--- config.mk ---
export PLATFORM = asap7
export DESIGN_NAME = yl3_shift_chain
export DESIGN_NICKNAME = d
export VERILOG_FILES = /design/src/rtl/yl3_shift_chain.sv
export SDC_FILE = /design/constraint.sdc
export NUM_CORES = 1
export LEC_CHECK = 0
export BUFFER_PORTS_ARGS = -buffer_cell BUFx2_ASAP7_75t_R
export CAP_MARGIN = 15
export CORE_MARGIN = 0.75
export CORE_UTILIZATION = 55
export CORNER = WC
export DETAILED_ROUTE_END_ITERATION = 12
export PLACE_DENSITY = 0.77
export SYNTH_ARGS = -nofsm -noshare
export SYNTH_HDL_FRONTEND = slang
export SYNTH_SLANG_ARGS = --single-unit
--- constraint.sdc ---
# times in ps, capacitances in fF
create_clock -name CLK -period 1200 [get_ports CLK]
set_clock_uncertainty 15 [all_clocks]
set_input_delay 60 -clock CLK [delete_from_list [all_inputs] [get_ports CLK]]
set_output_delay 60 -clock CLK [all_outputs]
set_load 3 [all_outputs]
--- src/rtl/yl3_shift_chain.sv ---
// Serial driver for a daisy chain of NUM_REGS 74HC595s: shifts one word per transfer, then
// strobes RCLK. Optional /OE control is compiled in with `define YL3_OE_CTRL_EN.
module yl3_shift_chain #(
  parameter int unsigned NUM_REGS  = 2,
  parameter int unsigned SETUP_CYC = 7,
  parameter int unsigned PULSE_CYC = 6,
  parameter int unsigned CNT_W     = 4
) (
  input  logic                    CLK,
  input  logic                    RST,
  input  logic [8*NUM_REGS-1:0]   DATA_IN,
  input  logic                    LSB_FIRST,
  input  logic                    EN_IN,
`ifdef YL3_OE_CTRL_EN
  input  logic                    BLANK,
  output logic                    OE_N,
`endif
  output logic                    RDY,
  output logic                    DONE,
  output logic                    RCLK,
  output logic                    SRCLK,
  output logic                    SER_OUT
);

  localparam int unsigned W     = 8 * NUM_REGS;
  localparam int unsigned BIT_W = $clog2(W);

  localparam logic [CNT_W-1:0] SETUP_LAST = CNT_W'(SETUP_CYC - 1);
  localparam logic [CNT_W-1:0] PULSE_LAST = CNT_W'(PULSE_CYC - 1);
  localparam logic [BIT_W-1:0] BIT_LAST   = BIT_W'(W - 1);

  typedef enum logic [2:0] {
    StIdle,
    StBitSetup,
    StBitHigh,
    StLatSetup,
    StLatHigh
  } state_e;

  state_e           state_q, state_d;
  logic [CNT_W-1:0] tcnt_q, tcnt_d;
  logic [BIT_W-1:0] bcnt_q, bcnt_d;
  logic [W-1:0]     shreg_q, shreg_d;
  logic             lsb_q, lsb_d;
  logic             ser_q, ser_d;
  logic             srclk_q, srclk_d;
  logic             rclk_q, rclk_d;
  logic             rdy_q, rdy_d;
  logic             done_q, done_d;

  always_comb begin
    state_d = state_q;
    tcnt_d  = tcnt_q;
    bcnt_d  = bcnt_q;
    shreg_d = shreg_q;
    lsb_d   = lsb_q;
    ser_d   = ser_q;
    srclk_d = srclk_q;
    rclk_d  = rclk_q;
    rdy_d   = rdy_q;
    done_d  = 1'b0;

    unique case (state_q)
      StIdle: begin
        rdy_d = 1'b1;
        if (EN_IN) begin
          shreg_d = DATA_IN;
          lsb_d   = LSB_FIRST;
          rdy_d   = 1'b0;
          bcnt_d  = '0;
          tcnt_d  = '0;
          ser_d   = LSB_FIRST ? DATA_IN[0] : DATA_IN[W-1];
          state_d = StBitSetup;
        end
      end

      StBitSetup: begin
        if (tcnt_q == SETUP_LAST) begin
          tcnt_d  = '0;
          srclk_d = 1'b1;
          state_d = StBitHigh;
        end else begin
          tcnt_d = tcnt_q + CNT_W'(1);
        end
      end

      StBitHigh: begin
        if (tcnt_q == PULSE_LAST) begin
          tcnt_d  = '0;
          srclk_d = 1'b0;
          if (bcnt_q < BIT_LAST) begin
            // Next bit is presented on the same edge SRCLK falls.
            bcnt_d  = bcnt_q + BIT_W'(1);
            shreg_d = lsb_q ? (shreg_q >> 1) : (shreg_q << 1);
            ser_d   = lsb_q ? shreg_q[1] : shreg_q[W-2];
            state_d = StBitSetup;
          end else begin
            ser_d   = 1'b0;
            state_d = StLatSetup;
          end
        end else begin
          tcnt_d = tcnt_q + CNT_W'(1);
        end
      end

      StLatSetup: begin
        if (tcnt_q == SETUP_LAST) begin
          tcnt_d  = '0;
          rclk_d  = 1'b1;
          state_d = StLatHigh;
        end else begin
          tcnt_d = tcnt_q + CNT_W'(1);
        end
      end

      StLatHigh: begin
        if (tcnt_q == PULSE_LAST) begin
          tcnt_d  = '0;
          rclk_d  = 1'b0;
          done_d  = 1'b1;
          rdy_d   = 1'b1;
          state_d = StIdle;
        end else begin
          tcnt_d = tcnt_q + CNT_W'(1);
        end
      end

      default: begin
        state_d = StIdle;
        tcnt_d  = '0;
        srclk_d = 1'b0;
        rclk_d  = 1'b0;
        ser_d   = 1'b0;
        rdy_d   = 1'b1;
      end
    endcase
  end

  // A reset mid-transfer drops the partial shift without an RCLK strobe, so the 595
  // outputs keep the last completed word.
  always_ff @(posedge CLK) begin
    if (RST) begin
      state_q <= StIdle;
      tcnt_q  <= '0;
      bcnt_q  <= '0;
      shreg_q <= '0;
      lsb_q   <= 1'b0;
      ser_q   <= 1'b0;
      srclk_q <= 1'b0;
      rclk_q  <= 1'b0;
      rdy_q   <= 1'b1;
      done_q  <= 1'b0;
    end else begin
      state_q <= state_d;
      tcnt_q  <= tcnt_d;
      bcnt_q  <= bcnt_d;
      shreg_q <= shreg_d;
      lsb_q   <= lsb_d;
      ser_q   <= ser_d;
      srclk_q <= srclk_d;
      rclk_q  <= rclk_d;
      rdy_q   <= rdy_d;
      done_q  <= done_d;
    end
  end

  assign RDY     = rdy_q;
  assign DONE    = done_q;
  assign RCLK    = rclk_q;
  assign SRCLK   = srclk_q;
  assign SER_OUT = ser_q;

`ifdef YL3_OE_CTRL_EN
  // Outputs stay blanked until a full word has been latched after reset.
  logic armed_q;
  logic oe_n_q;

  always_ff @(posedge CLK) begin
    if (RST) begin
      armed_q <= 1'b0;
      oe_n_q  <= 1'b1;
    end else begin
      if (done_d) begin
        armed_q <= 1'b1;
      end
      oe_n_q <= (armed_q || done_d) ? BLANK : 1'b1;
    end
  end

  assign OE_N = oe_n_q;
`endif

endmodule

==> metrics.md, run 1 <==
| Metric | Value |
|---|---|
| Slew of the pin with the lowest slew margin | `214.2 ps` |
| Hold buffer count at cts | `0` |
| CP Class | `register to register` |
| Slew Viols, Final | `0` |
| Yosys top cell by area | `DFFHQNx1` |
| Area Overhead vs Synth | `6.251%` |
| Placed inst area | `30.60 sq um` |
| Remaining design rule violation count | `0` |
| Finished layout cell area | `31.23 sq um` |
| Final nets | `258` |
| IO Port Bufs | `24` |
| Layout cell share with drive strength beyond 1 | `29.29%` |
| Root Buffer | `BUFx2` |
| Crit end category | `register` |
| Post-Syn Instances | `229` |
| Synth Cell Area | `29.39 sq um` |
| WL per Instance | `1.794 um` |
| Top-count cell post-synth | `INVx1` |
| Sequential-to-total area share from yosys stat | `32.74%` |
| Number of buffers created by CTS | `5` |
| Startpoint types | `register` |
| Vias per cell | `7.210` |
| Worst Reg-to-Reg Cells | `5` |
| Unrepaired setup endpoints after global routing | `no` |
| Async set-reset flop share out of synthesis | `0%` |
| Die width | `8.810 um` |
| Largest cells by area after synthesis | `DFFHQNx1 33%, AOI211x1 9.5%, OA222x2 8.3%` |
| CTS sink count | `33` |
| GRT Resource Usage Total | `8.639%` |
| Final Setup Violations | `0` |
| WL final | `522 um` |
| Post-CTS resize count | `0` |
| TritonCTS clock tree | `done` |
| Unique masters post-synth | `33` |
| Final period utilization | `44.82%` |
| Worst setup margin | `662.1 ps` |
| DRT Pass-1 Iters | `3` |
| First-pass GRT wire length | `868 um` |
| Placement Setup Slack | `668.3 ps` |
| Top-level port count | `25` |
| DR vias | `2098` |
| Hold wc startpoint | `LSB_FIRST` |
| Die area | `77.62 sq um` |
| Maxcap violations | `0` |
| Worst path required time | `1249 ps` |
| Worst path cell trace | `INVx3, AND5x1, AO21x2, NAND2x2, OA211x2` |
| Slowest-stage cell, CP | `DFFHQNx1` |
| Max stage delay on crit path | `177 ps` |
| Worst-path clk slew | `53 ps` |
| VDD IR max | `0.4786 mV` |
| Pwr/cell area | `1839 nW/um^2` |
| CP bufs+invs | `1` |
| GR Overflow Total | `0` |
| Post-route ant nets | `0` |
| Worst Setup SP | `state_q[1]` |
| TNS Setup | `0 ps` |
| Syn Nets | `249` |
| Cell Rows | `26` |
| Critical path peak fanout | `20` |
| CP Depth | `5` |
| Pin count of the biggest net entering global routing | `27` |
| Crit path time final | `537.9 ps` |
| R2R Path Start | `state_q[1]` |
| Synth top cells by count | `36 x INVx1, 33 x DFFHQNx1, 19 x AND3x1, 16 x AOI211x1` |
| Top cell type's share of synthesized area | `32.74%` |
| Core area | `51.18 sq um` |
| Die Y | `8.810 um` |
| Synth Register Bits | `33` |
| Postcts setup bufs | `0` |
| Drt first-iter violations | `77` |
| Final HPWL DP | `355.4 um` |
| Worst skew pair latency | `78 ps` |
| Number of global-route vias before repair | `1964` |
| RePlAce Congestion | `0.5428` |
| Slew HR | `33.07%` |
| Fmax | `1859 MHz` |
| Hold WC Path Type | `input port to register` |
| Leakage | `327.2 nW` |
| YS warnings | `1` |
| Mean post-synth cell area | `0.1284 sq um` |
| Initial Util | `57.44%` |
| Top cell family by delay on the critical path | `flip-flops` |
| Hold Path Stages | `2` |
| CP arrival | `587 ps` |
| CTS H-tree depth | `2` |
| Status | `finished clean` |
| ANT cells | `0` |
| Clock tree buffer depth | `2` |
| Final hold vios | `0` |
| Ys flop type | `DFFHQNx1` |
[area by class of cell]
class | instances | area, sq um
Clock buffer | 7 | 0.5540
Clock inverter | 1 | 0.07290
Fill cell | 283 | 19.95
Inverter | 37 | 1.648
Multi-Input combinational cell | 137 | 16.07
Sequential cell | 33 | 9.623
Tap cell | 52 | 1.516
Timing Repair Buffer | 24 | 1.750
[cell usage in the layout (no fill, tap or decap), drive strengths merged]
| cell type | count |
|---|---|
| OR4 | 5 |
| OR2 | 1 |
| OAI22 | 3 |
| AOI21 | 4 |
| XOR2 | 1 |
| AO21 | 15 |
| AO32 | 2 |
| AND4 | 3 |
| AND5 | 2 |
| OR3 | 8 |
| NAND2 | 13 |
| INV | 38 |
| AOI221 | 1 |
| AND3 | 19 |
| OA21 | 3 |
| OA211 | 7 |
| OA222 | 14 |
| OAI21 | 4 |
| OA22 | 1 |
| XNOR2 | 1 |
| NOR2 | 7 |
| AO33 | 1 |
| BUF | 31 |
| AOI211 | 16 |
| AND2 | 6 |
| DFFHQN | 33 |
[routing by layer]
| layer | GRT usage (%) | routed length, um | up-vias |
|---|---|---|---|
| M1 | - | - | 843 |
| M2 | 20.01 | 208 | 1113 |
| M3 | 16.41 | 244 | 124 |
| M4 | 2.824 | 50 | 18 |
| M5 | 2.852 | 19 | 0 |
| M6 | 0 | 0 | 0 |
| M7 | 0 | 0 | - |
[through the flow]
stage	hold WS, ps	total power, mW	instances	util [%]
final	17.10	0.05744	291	61.03
after global routing	10.96	0.05920	291	61.03
after CTS	16.28	0.05748	291	61.03
after detailed placement	70.09	0.04404	283	59.80
after global placement	69.42	0.04393	283	59.80
after floorplan	66.61	0.04313	229	-
[flip-flops by register name, summed over array words and instances, names as in the netlist, 3 cells and up]
name     count
tcnt_q       4
shreg_q     16
bcnt_q       4
state_q      3
[power by group]
part | internal, mW | leakage (nW) | switching, mW
clock network | 0.00541 | 8.60 | 0.00899
registers | 0.0280 | 89.7 | 0.00199
logic | 0.00614 | 229 | 0.00657
[kinds of logic after synthesis]
| logic type | share of synthesized area (%) |
|---|---|
| buffers and inverters | 12.60 |
| AND/OR/NAND/NOR | 20.24 |
| flip-flops | 32.74 |
| AO/OA/AOI/OAI | 33.33 |
| XOR/XNOR | 1.091 |
[final timing paths]
check / slack, ps / to
min: 17 / lsb_q
max: 662 / shreg_q[0]
min reg2reg: 69 / SRCLK
max reg2reg: 662 / shreg_q[0]
(Power assumes the default switching activity.)
==> run 2: changes to the inputs <==
--- a/config.mk
+++ b/config.mk
@@ -5,13 +5,14 @@
 export SDC_FILE = /design/constraint.sdc
 export NUM_CORES = 1
 export LEC_CHECK = 0
+export ABC_AREA = 1
 export BUFFER_PORTS_ARGS = -buffer_cell BUFx2_ASAP7_75t_R
 export CAP_MARGIN = 15
 export CORE_MARGIN = 0.75
-export CORE_UTILIZATION = 55
+export CORE_UTILIZATION = 54
 export CORNER = WC
 export DETAILED_ROUTE_END_ITERATION = 12
-export PLACE_DENSITY = 0.77
+export PLACE_DENSITY = 0.78
 export SYNTH_ARGS = -nofsm -noshare
 export SYNTH_HDL_FRONTEND = slang
 export SYNTH_SLANG_ARGS = --single-unit
==> constraint.sdc (replaced) <==
# times in ps, capacitances in fF
create_clock -name CLK -period 470 [get_ports CLK]
set_clock_uncertainty 15 [all_clocks]
set_input_delay 23.5 -clock CLK [delete_from_list [all_inputs] [get_ports CLK]]
set_output_delay 23.5 -clock CLK [all_outputs]
set_load 3 [all_outputs]
==> run 2 against run 1 <==
Worst setup slack got worse by 650 ps; via count rose by 18%; register-to-register slack lost 650 ps; clock power increased to 2.5 times the previous value.
==> metrics.md, run 2 <==
| Metric | Value |
|---|---|
| CP bufs+invs | `2 (was 1)` |
| Die area | `94.67 sq um (was 77.62 sq um)` |
| Worst skew pair latency | `77 ps (was 78 ps)` |
| Leakage | `426.3 nW (was 327.2 nW)` |
| Slew Viols, Final | `0 (unchanged)` |
| Worst setup margin | `12.71 ps (was 662.1 ps)` |
| Comb power frac | `39.0% (was 22.5%)` |
| Crit end category | `register (unchanged)` |
| CP Class | `register to register (unchanged)` |
| Final hold vios | `0 (unchanged)` |
| Final HPWL DP | `424 um (was 355.4 um)` |
| Startpoint types | `register (unchanged)` |
| Vias per cell | `6.493 (was 7.210)` |
| CP arrival | `492 ps (was 587 ps)` |
| Async set-reset flop share out of synthesis | `0% (unchanged)` |
| Clock tree buffer depth | `2 (unchanged)` |
| Sw Share | `37.46% (was 30.55%)` |
| Most common cell after layout, fill and taps aside | `OAI21x1 (was INVx1)` |
| Fmax | `2187 MHz (was 1859 MHz)` |
| Area Overhead vs Synth | `8.530% (was 6.251%)` |
| WHS | `2.450 ps (was 17.10 ps)` |
| Number of global-route vias before repair | `2323 (was 1964)` |
| Worst-path clk slew | `53 ps (about the same)` |
| Final period utilization | `97.30% (was 44.82%)` |
| Crit path time final | `457.3 ps (was 537.9 ps)` |
| Drt first-iter violations | `48 (was 77)` |
| Pin count of the biggest net entering global routing | `24 (was 27)` |
| Slew of the pin with the lowest slew margin | `228.6 ps (was 214.2 ps)` |
| Biggest register | `shreg_q (unchanged)` |
| Synth top cells by count | `43 x OAI21x1, 40 x NAND2x1, 35 x INVx1, 33 x DFFHQNx1, 25 x AOI21x1 (was 36 x INVx1, 33 x DFFHQNx1, 19 x AND3x1, 16 x AOI211x1)` |
| Max stage delay on crit path | `121 ps (was 177 ps)` |
| DR vias | `2474 (was 2098)` |
| First-pass GRT wire length | `1.011 mm (was 868 um)` |
| Post-Syn Instances | `294 (was 229)` |
| Top cell family by delay on the critical path | `simple AND/OR/NAND/NOR gates (was flip-flops)` |
| Hold WC Path Type | `input port to register (unchanged)` |
| Synth Register Bits | `33 (unchanged)` |
| IO Port Bufs | `24 (unchanged)` |
| Syn Nets | `314 (was 249)` |
| Seq pwr share | `42.2% (was 52.4%)` |
| Core area | `66.48 sq um (was 51.18 sq um)` |
| CTS sink count | `33 (unchanged)` |
| Pwr/cell area | `4822 nW/um^2 (was 1839 nW/um^2)` |
| Top flop regs | `shreg_q x16, bcnt_q x4, tcnt_q x4 (unchanged)` |
| GRT Resource Usage Total | `8.065% (was 8.639%)` |
| RePlAce Congestion | `0.5684 (was 0.5428)` |
| ANT cells | `0 (unchanged)` |
| Unique masters post-synth | `29 (was 33)` |
| Yosys top cell by area | `DFFHQNx1 (unchanged)` |
| Top-level port count | `25 (unchanged)` |
| WL M3 | `285 um (was 244 um)` |
| Clock Power Share | `18.8% (was 25.1%)` |
| P_int | `0.1193 mW (was 0.03956 mW)` |
| Cell Rows | `30 (was 26)` |
| Worst path required time | `505 ps (was 1249 ps)` |
| Slowest-stage cell, CP | `DFFHQNx1 (unchanged)` |
| Number of flip-flops in the largest register | `16 (unchanged)` |
| Die width | `9.730 um (was 8.810 um)` |
| YS warnings | `1 (unchanged)` |
| Status | `finished clean (unchanged)` |
| Most frequent cells in the layout | `43 x OAI21x1, 41 x BUFx2, 40 x NAND2x1 (was 36 x INVx1, 33 x DFFHQNx1, 30 x BUFx2)` |
| Ys flop type | `DFFHQNx1 (unchanged)` |
| Synth Cell Area | `36.58 sq um (was 29.39 sq um)` |
| Finished Core Util | `59.71% (was 61.03%)` |
| Top cell type's share of synthesized area | `26.31% (was 32.74%)` |
| Net Sw Power | `0.07171 mW (was 0.01755 mW)` |
| GR Overflow Total | `0 (unchanged)` |
| Root Buffer | `BUFx2 (unchanged)` |
| Placement Setup Slack | `16.70 ps (was 668.3 ps)` |
| Final nets | `340 (was 258)` |
| Largest cells by area after synthesis | `DFFHQNx1 26%, OAI21x1 14%, NAND3x1 10% (was DFFHQNx1 33%, AOI211x1 9.5%, OA222x2 8.3%)` |
| Worst path cell trace | `NAND2x2, NOR2x2, INVx3, BUFx6f, NAND2x1, OAI21x1, NAND3x1, AOI21x1 (was INVx3, AND5x1, AO21x2, NAND2x2, OA211x2)` |
| WL final | `594 um (was 522 um)` |
| Slew HR | `28.58% (was 33.07%)` |
| Top-count cell post-synth | `OAI21x1 (was INVx1)` |
| Maxcap violations | `0 (unchanged)` |
| TritonCTS clock tree | `done (unchanged)` |
| DRT Pass-1 Iters | `2 (was 3)` |
| Mean post-synth cell area | `0.1244 sq um (was 0.1284 sq um)` |
| Remaining design rule violation count | `0 (unchanged)` |
| Critical path peak fanout | `23 (was 20)` |
| Post-route ant nets | `0 (unchanged)` |
| CTS H-tree depth | `2 (unchanged)` |
| Number of buffers created by CTS | `5 (unchanged)` |
| Pwr Total | `0.1914 mW (was 0.05744 mW)` |
| Sequential-to-total area share from yosys stat | `26.31% (was 32.74%)` |
| VDD IR max | `1.232 mV (was 0.4786 mV)` |
| Final Setup Violations | `0 (unchanged)` |
| WL per Instance | `1.559 um (was 1.794 um)` |
| Layout cell share with drive strength beyond 1 | `28.66% (was 29.29%)` |
| Die Y | `9.730 um (was 8.810 um)` |
| M2 WL | `244 um (was 208 um)` |
| Initial Util | `55.02% (was 57.44%)` |
| M4 Wirelength | `50 um (unchanged)` |
[run 2: cell families after synthesis]
group                  after synthesis  synth area share (%)
XOR/XNOR                             2                0.8768
AO/OA/AOI/OAI                      101                 31.17
flip-flops                          33                 26.31
AND/OR/NAND/NOR                     98                 29.97
buffers and inverters               60                 11.68
[run 2: power by group through the flow]
stage / Clock (mW) / Combinational [mW] / Sequential, mW
final: 0.0361 / 0.0746 / 0.0808
after global routing: 0.0384 / 0.0786 / 0.0813
after CTS: 0.0367 / 0.0747 / 0.0808
after detailed placement: 0 / 0.0742 / 0.0836
after global placement: 0 / 0.0736 / 0.0836
after floorplan: 0 / 0.0689 / 0.0819
[run 2: final cells by class]
cell class | instances | area, sq um
fill | 372 | 26.78
sequential | 33 | 9.637
timing repair buffer | 38 | 3.062
tap | 60 | 1.750
clock buffer | 8 | 0.6269
multi-input combinational | 201 | 22.69
inverter | 41 | 1.939
[run 2: through the flow]
stage          instance area [sq um]  TNS (ps)  cells
2_1_floorplan                  36.58         0    294
3_3_place_gp                   38.75         0    369
3_5_place_dp                   38.75         0    369
4_1_cts                        39.60         0    380
5_1_grt                        39.70   -0.1312    381
6_report                       39.70         0    381
[run 2: what timing repair did]
item,in CTS,in global routing
setup endpoints to repair,0,11
setup buffers,0,1
hold buffers,3,0
hold endpoints to repair,3,0
gates resized for setup,0,1
[run 2: path summary, 6_finish.rpt]
check / startpoint / end / slack (ps) / cells after the start
max: state_q[2] / shreg_q[4] / 13 / 8
min reg2reg: bcnt_q[3] / bcnt_q[3] / 65 / 1
min: DATA_IN[6] / shreg_q[6] / 2 / 5
max reg2reg: state_q[2] / shreg_q[4] / 13 / 8
[run 2: worst min-delay path: cells and delay by family]
family,cells,cell delay (ps)
buffers and inverters,1,24
AND/OR/NAND/NOR,2,42
AO/OA/AOI/OAI,2,29
[run 2: layer usage]
layer / share of wire, % / GRT usage, %
M7: 0 / 0
M6: 0 / 0
M5: 2.0 / 2.030
M4: 8.4 / 2.406
M3: 48 / 15.28
M2: 41 / 19.35
==> run 3: changes to the inputs <==
==> constraint.sdc (replaced) <==
# times in ps, capacitances in fF
create_clock -name CLK -period 470 [get_ports CLK]
set_clock_uncertainty 15 [all_clocks]
set_input_delay 0 -clock CLK [delete_from_list [all_inputs] [get_ports CLK]]
set_output_delay 0 -clock CLK [all_outputs]
set_load 3 [all_outputs]
==> run 3 against run 2 <==
Final cell count rose by 5.2%; via count up 3.9%; total power is 1.5% higher; register-to-register slack about the same; design area is 3.7% higher; sequential power barely moved; first-iteration DRC count shrank 10%; critical path depth unchanged; die area did not move.
==> metrics.md, run 3 (synthesis gave the netlist of run 2 again) <==
| Metric | Value |
|---|---|
| Status | `finished clean (unchanged)` |
| TritonCTS clock tree | `done (unchanged)` |
| Maxcap violations | `0 (unchanged)` |
| Hold Path Stages | `5 (unchanged)` |
| Hold wc startpoint | `RST (was DATA_IN[6])` |
| Clock tree buffer depth | `2 (unchanged)` |
| Slew of the pin with the lowest slew margin | `229.0 ps (was 228.6 ps)` |
| GR Overflow Total | `0 (unchanged)` |
| R2R Path Start | `state_q[2] (unchanged)` |
| Net Sw Power | `0.07245 mW (was 0.07171 mW)` |
| Vias per cell | `6.411 (was 6.493)` |
| Sw Share | `37.29% (was 37.46%)` |
| Drt first-iter violations | `43 (was 48)` |
| CTS H-tree depth | `2 (unchanged)` |
| Post-route ant nets | `0 (unchanged)` |
| WL per Instance | `1.514 um (was 1.559 um)` |
| Pwr/cell area | `4720 nW/um^2 (was 4822 nW/um^2)` |
| Leakage | `445.3 nW (was 426.3 nW)` |
| Seq pwr share | `41.6% (was 42.2%)` |
| P_int | `0.1214 mW (was 0.1193 mW)` |
| Final hold vios | `0 (unchanged)` |
| WL M3 | `297 um (was 285 um)` |
| M2 WL | `250 um (was 244 um)` |
| TNS Setup | `0 ps (unchanged)` |
| M4 Wirelength | `49 um (was 50 um)` |
| Layout cell share with drive strength beyond 1 | `32.84% (was 28.66%)` |
| First-pass GRT wire length | `1.039 mm (was 1.011 mm)` |
| Multi-input logic area | `22.69 sq um (unchanged)` |
| Die Y | `9.730 um (unchanged)` |
| ANT cells | `0 (unchanged)` |
| Final Setup Violations | `0 (unchanged)` |
| Area Overhead vs Synth | `12.52% (was 8.530%)` |
| Crit path time final | `458.2 ps (was 457.3 ps)` |
| Number of global-route vias before repair | `2434 (was 2323)` |
| IO Port Bufs | `24 (unchanged)` |
| Number of flip-flops in the largest register | `16 (unchanged)` |
| Fmax | `2182 MHz (was 2187 MHz)` |
| RR Endpoint | `shreg_q[4] (unchanged)` |
| Worst Reg-to-Reg Cells | `8 (unchanged)` |
| Final period utilization | `97.49% (was 97.30%)` |
| Worst skew pair latency | `78 ps (was 77 ps)` |
| Startpoint types | `register (unchanged)` |
| GRT Resource Usage Total | `8.243% (was 8.065%)` |
| Root Buffer | `BUFx2 (unchanged)` |
| Top-level port count | `25 (unchanged)` |
| Biggest register | `shreg_q (unchanged)` |
| Filler cell count | `351 (was 372)` |
| Worst path required time | `505 ps (about the same)` |
| Final nets | `360 (was 340)` |
| WL final | `607 um (was 594 um)` |
| DRT Pass-1 Iters | `2 (unchanged)` |
| Slew HR | `28.44% (was 28.58%)` |
| Core area | `66.48 sq um (unchanged)` |
| Hold EP | `SRCLK (was shreg_q[6])` |
| Top flop regs | `shreg_q x16, bcnt_q x4, tcnt_q x4 (unchanged)` |
| Max layer used | `M5 (unchanged)` |
| Number of buffers created by CTS | `5 (unchanged)` |
| Initial Util | `55.02% (unchanged)` |
| Pin count of the biggest net entering global routing | `24 (unchanged)` |
| CTS sink count | `33 (unchanged)` |
| WHS | `2.883 ps (was 2.450 ps)` |
| DR vias | `2571 (was 2474)` |
| Die area | `94.67 sq um (unchanged)` |
| Final HPWL DP | `424 um (unchanged)` |
| Crit end category | `register (unchanged)` |
| Comb power frac | `39.8% (was 39.0%)` |
| Clock Power Share | `18.6% (was 18.8%)` |
| Die width | `9.730 um (unchanged)` |
| Final non-filler cell total | `401 (was 381)` |
| Hold WC Path Type | `input port to register (unchanged)` |
| Cell Rows | `30 (unchanged)` |
| Sequential standard cell area | `9.637 sq um (unchanged)` |
| Worst-path clk slew | `53 ps (about the same)` |
| DP Cell Count | `369 (unchanged)` |
| CP Class | `register to register (unchanged)` |
| Most frequent cells in the layout | `61 x BUFx2, 43 x OAI21x1, 40 x NAND2x1 (was 43 x OAI21x1, 41 x BUFx2, 40 x NAND2x1)` |
| Remaining design rule violation count | `0 (unchanged)` |
| Reg2Reg Setup Slack | `12 ps (was 13 ps)` |
| CP arrival | `493 ps (was 492 ps)` |
| Critical path peak fanout | `23 (unchanged)` |
| Most common cell after layout, fill and taps aside | `BUFx2 (was OAI21x1)` |
| RePlAce Congestion | `0.5684 (unchanged)` |
| Slew Viols, Final | `0 (unchanged)` |
| Pwr Total | `0.1943 mW (was 0.1914 mW)` |
| VDD IR max | `1.248 mV (was 1.232 mV)` |
run 3: cell types whose count changed in the layout (fill, tap and decap cells not counted), sizes merged:
cell and change:
BUF +20
run 3: what timing repair did:
| action | 4_1_cts | 5_1_grt |
|---|---|---|
| hold buffers | 23 | 0 |
| setup endpoints to repair | 0 | 11 |
| gates resized for setup | 0 | 1 |
| setup buffers | 0 | 1 |
| hold endpoints to repair | 26 | 0 |
run 3: area by class of cell:
| class | count | share of cell area, % |
|---|---|---|
| clock buffers | 8 | 1.523 |
| repair buffers | 58 | 10.98 |
| inverters | 41 | 4.711 |
| multi-input cells | 201 | 55.12 |
| well taps | 60 | 4.251 |
| flip-flops and latches | 33 | 23.41 |
run 3: critical path: stages, from the launching register on:
cell and delay (ps):
DFFHQNx1 121, NAND2x2 57, NOR2x2 40, INVx3 40, BUFx6f 58, NAND2x1 28
OAI21x1 18, NAND3x1 21, AOI21x1 20
run 3: through the flow:
stage                     utilization [%]  worst slack [ps]  instance area (sq um)
after global routing                61.91          -0.05895                  41.16
after global placement              58.29             23.58                  38.75
after detailed placement            58.29             16.70                  38.75
after CTS                           61.75             2.718                  41.06
final                               61.91             11.80                  41.16
after floorplan                         -             70.82                  36.58
run 3: worst max path at each step:
stage / start / slack [ps] / depth (start not counted) / endpoint
6_report: state_q[2] / 12 / 8 / shreg_q[4]
3_5_place_dp: state_q[2] / 17 / 8 / shreg_q[11]
5_1_grt: state_q[2] / -0.06 / 8 / shreg_q[7]
2_1_floorplan: state_q[2] / 71 / 8 / shreg_q[6]
4_1_cts: state_q[2] / 3 / 8 / shreg_q[14]
3_3_place_gp: state_q[2] / 24 / 8 / shreg_q[9]
run 3: power by group through the flow:
stage          clock network, mW  logic [mW]  registers (mW)
6_report                  0.0362      0.0773          0.0808
3_5_place_dp                   0      0.0742          0.0836
4_1_cts                   0.0367      0.0775          0.0808
2_1_floorplan                  0      0.0689          0.0819
5_1_grt                   0.0384      0.0815          0.0814
3_3_place_gp                   0      0.0736          0.0836
run 3: routing by layer:
layer	GRT usage (%)	up-vias
M1	-	1051
M6	0	0
M7	0	-
M5	1.853	0
M4	2.237	17
M2	19.70	1371
M3	16.03	132
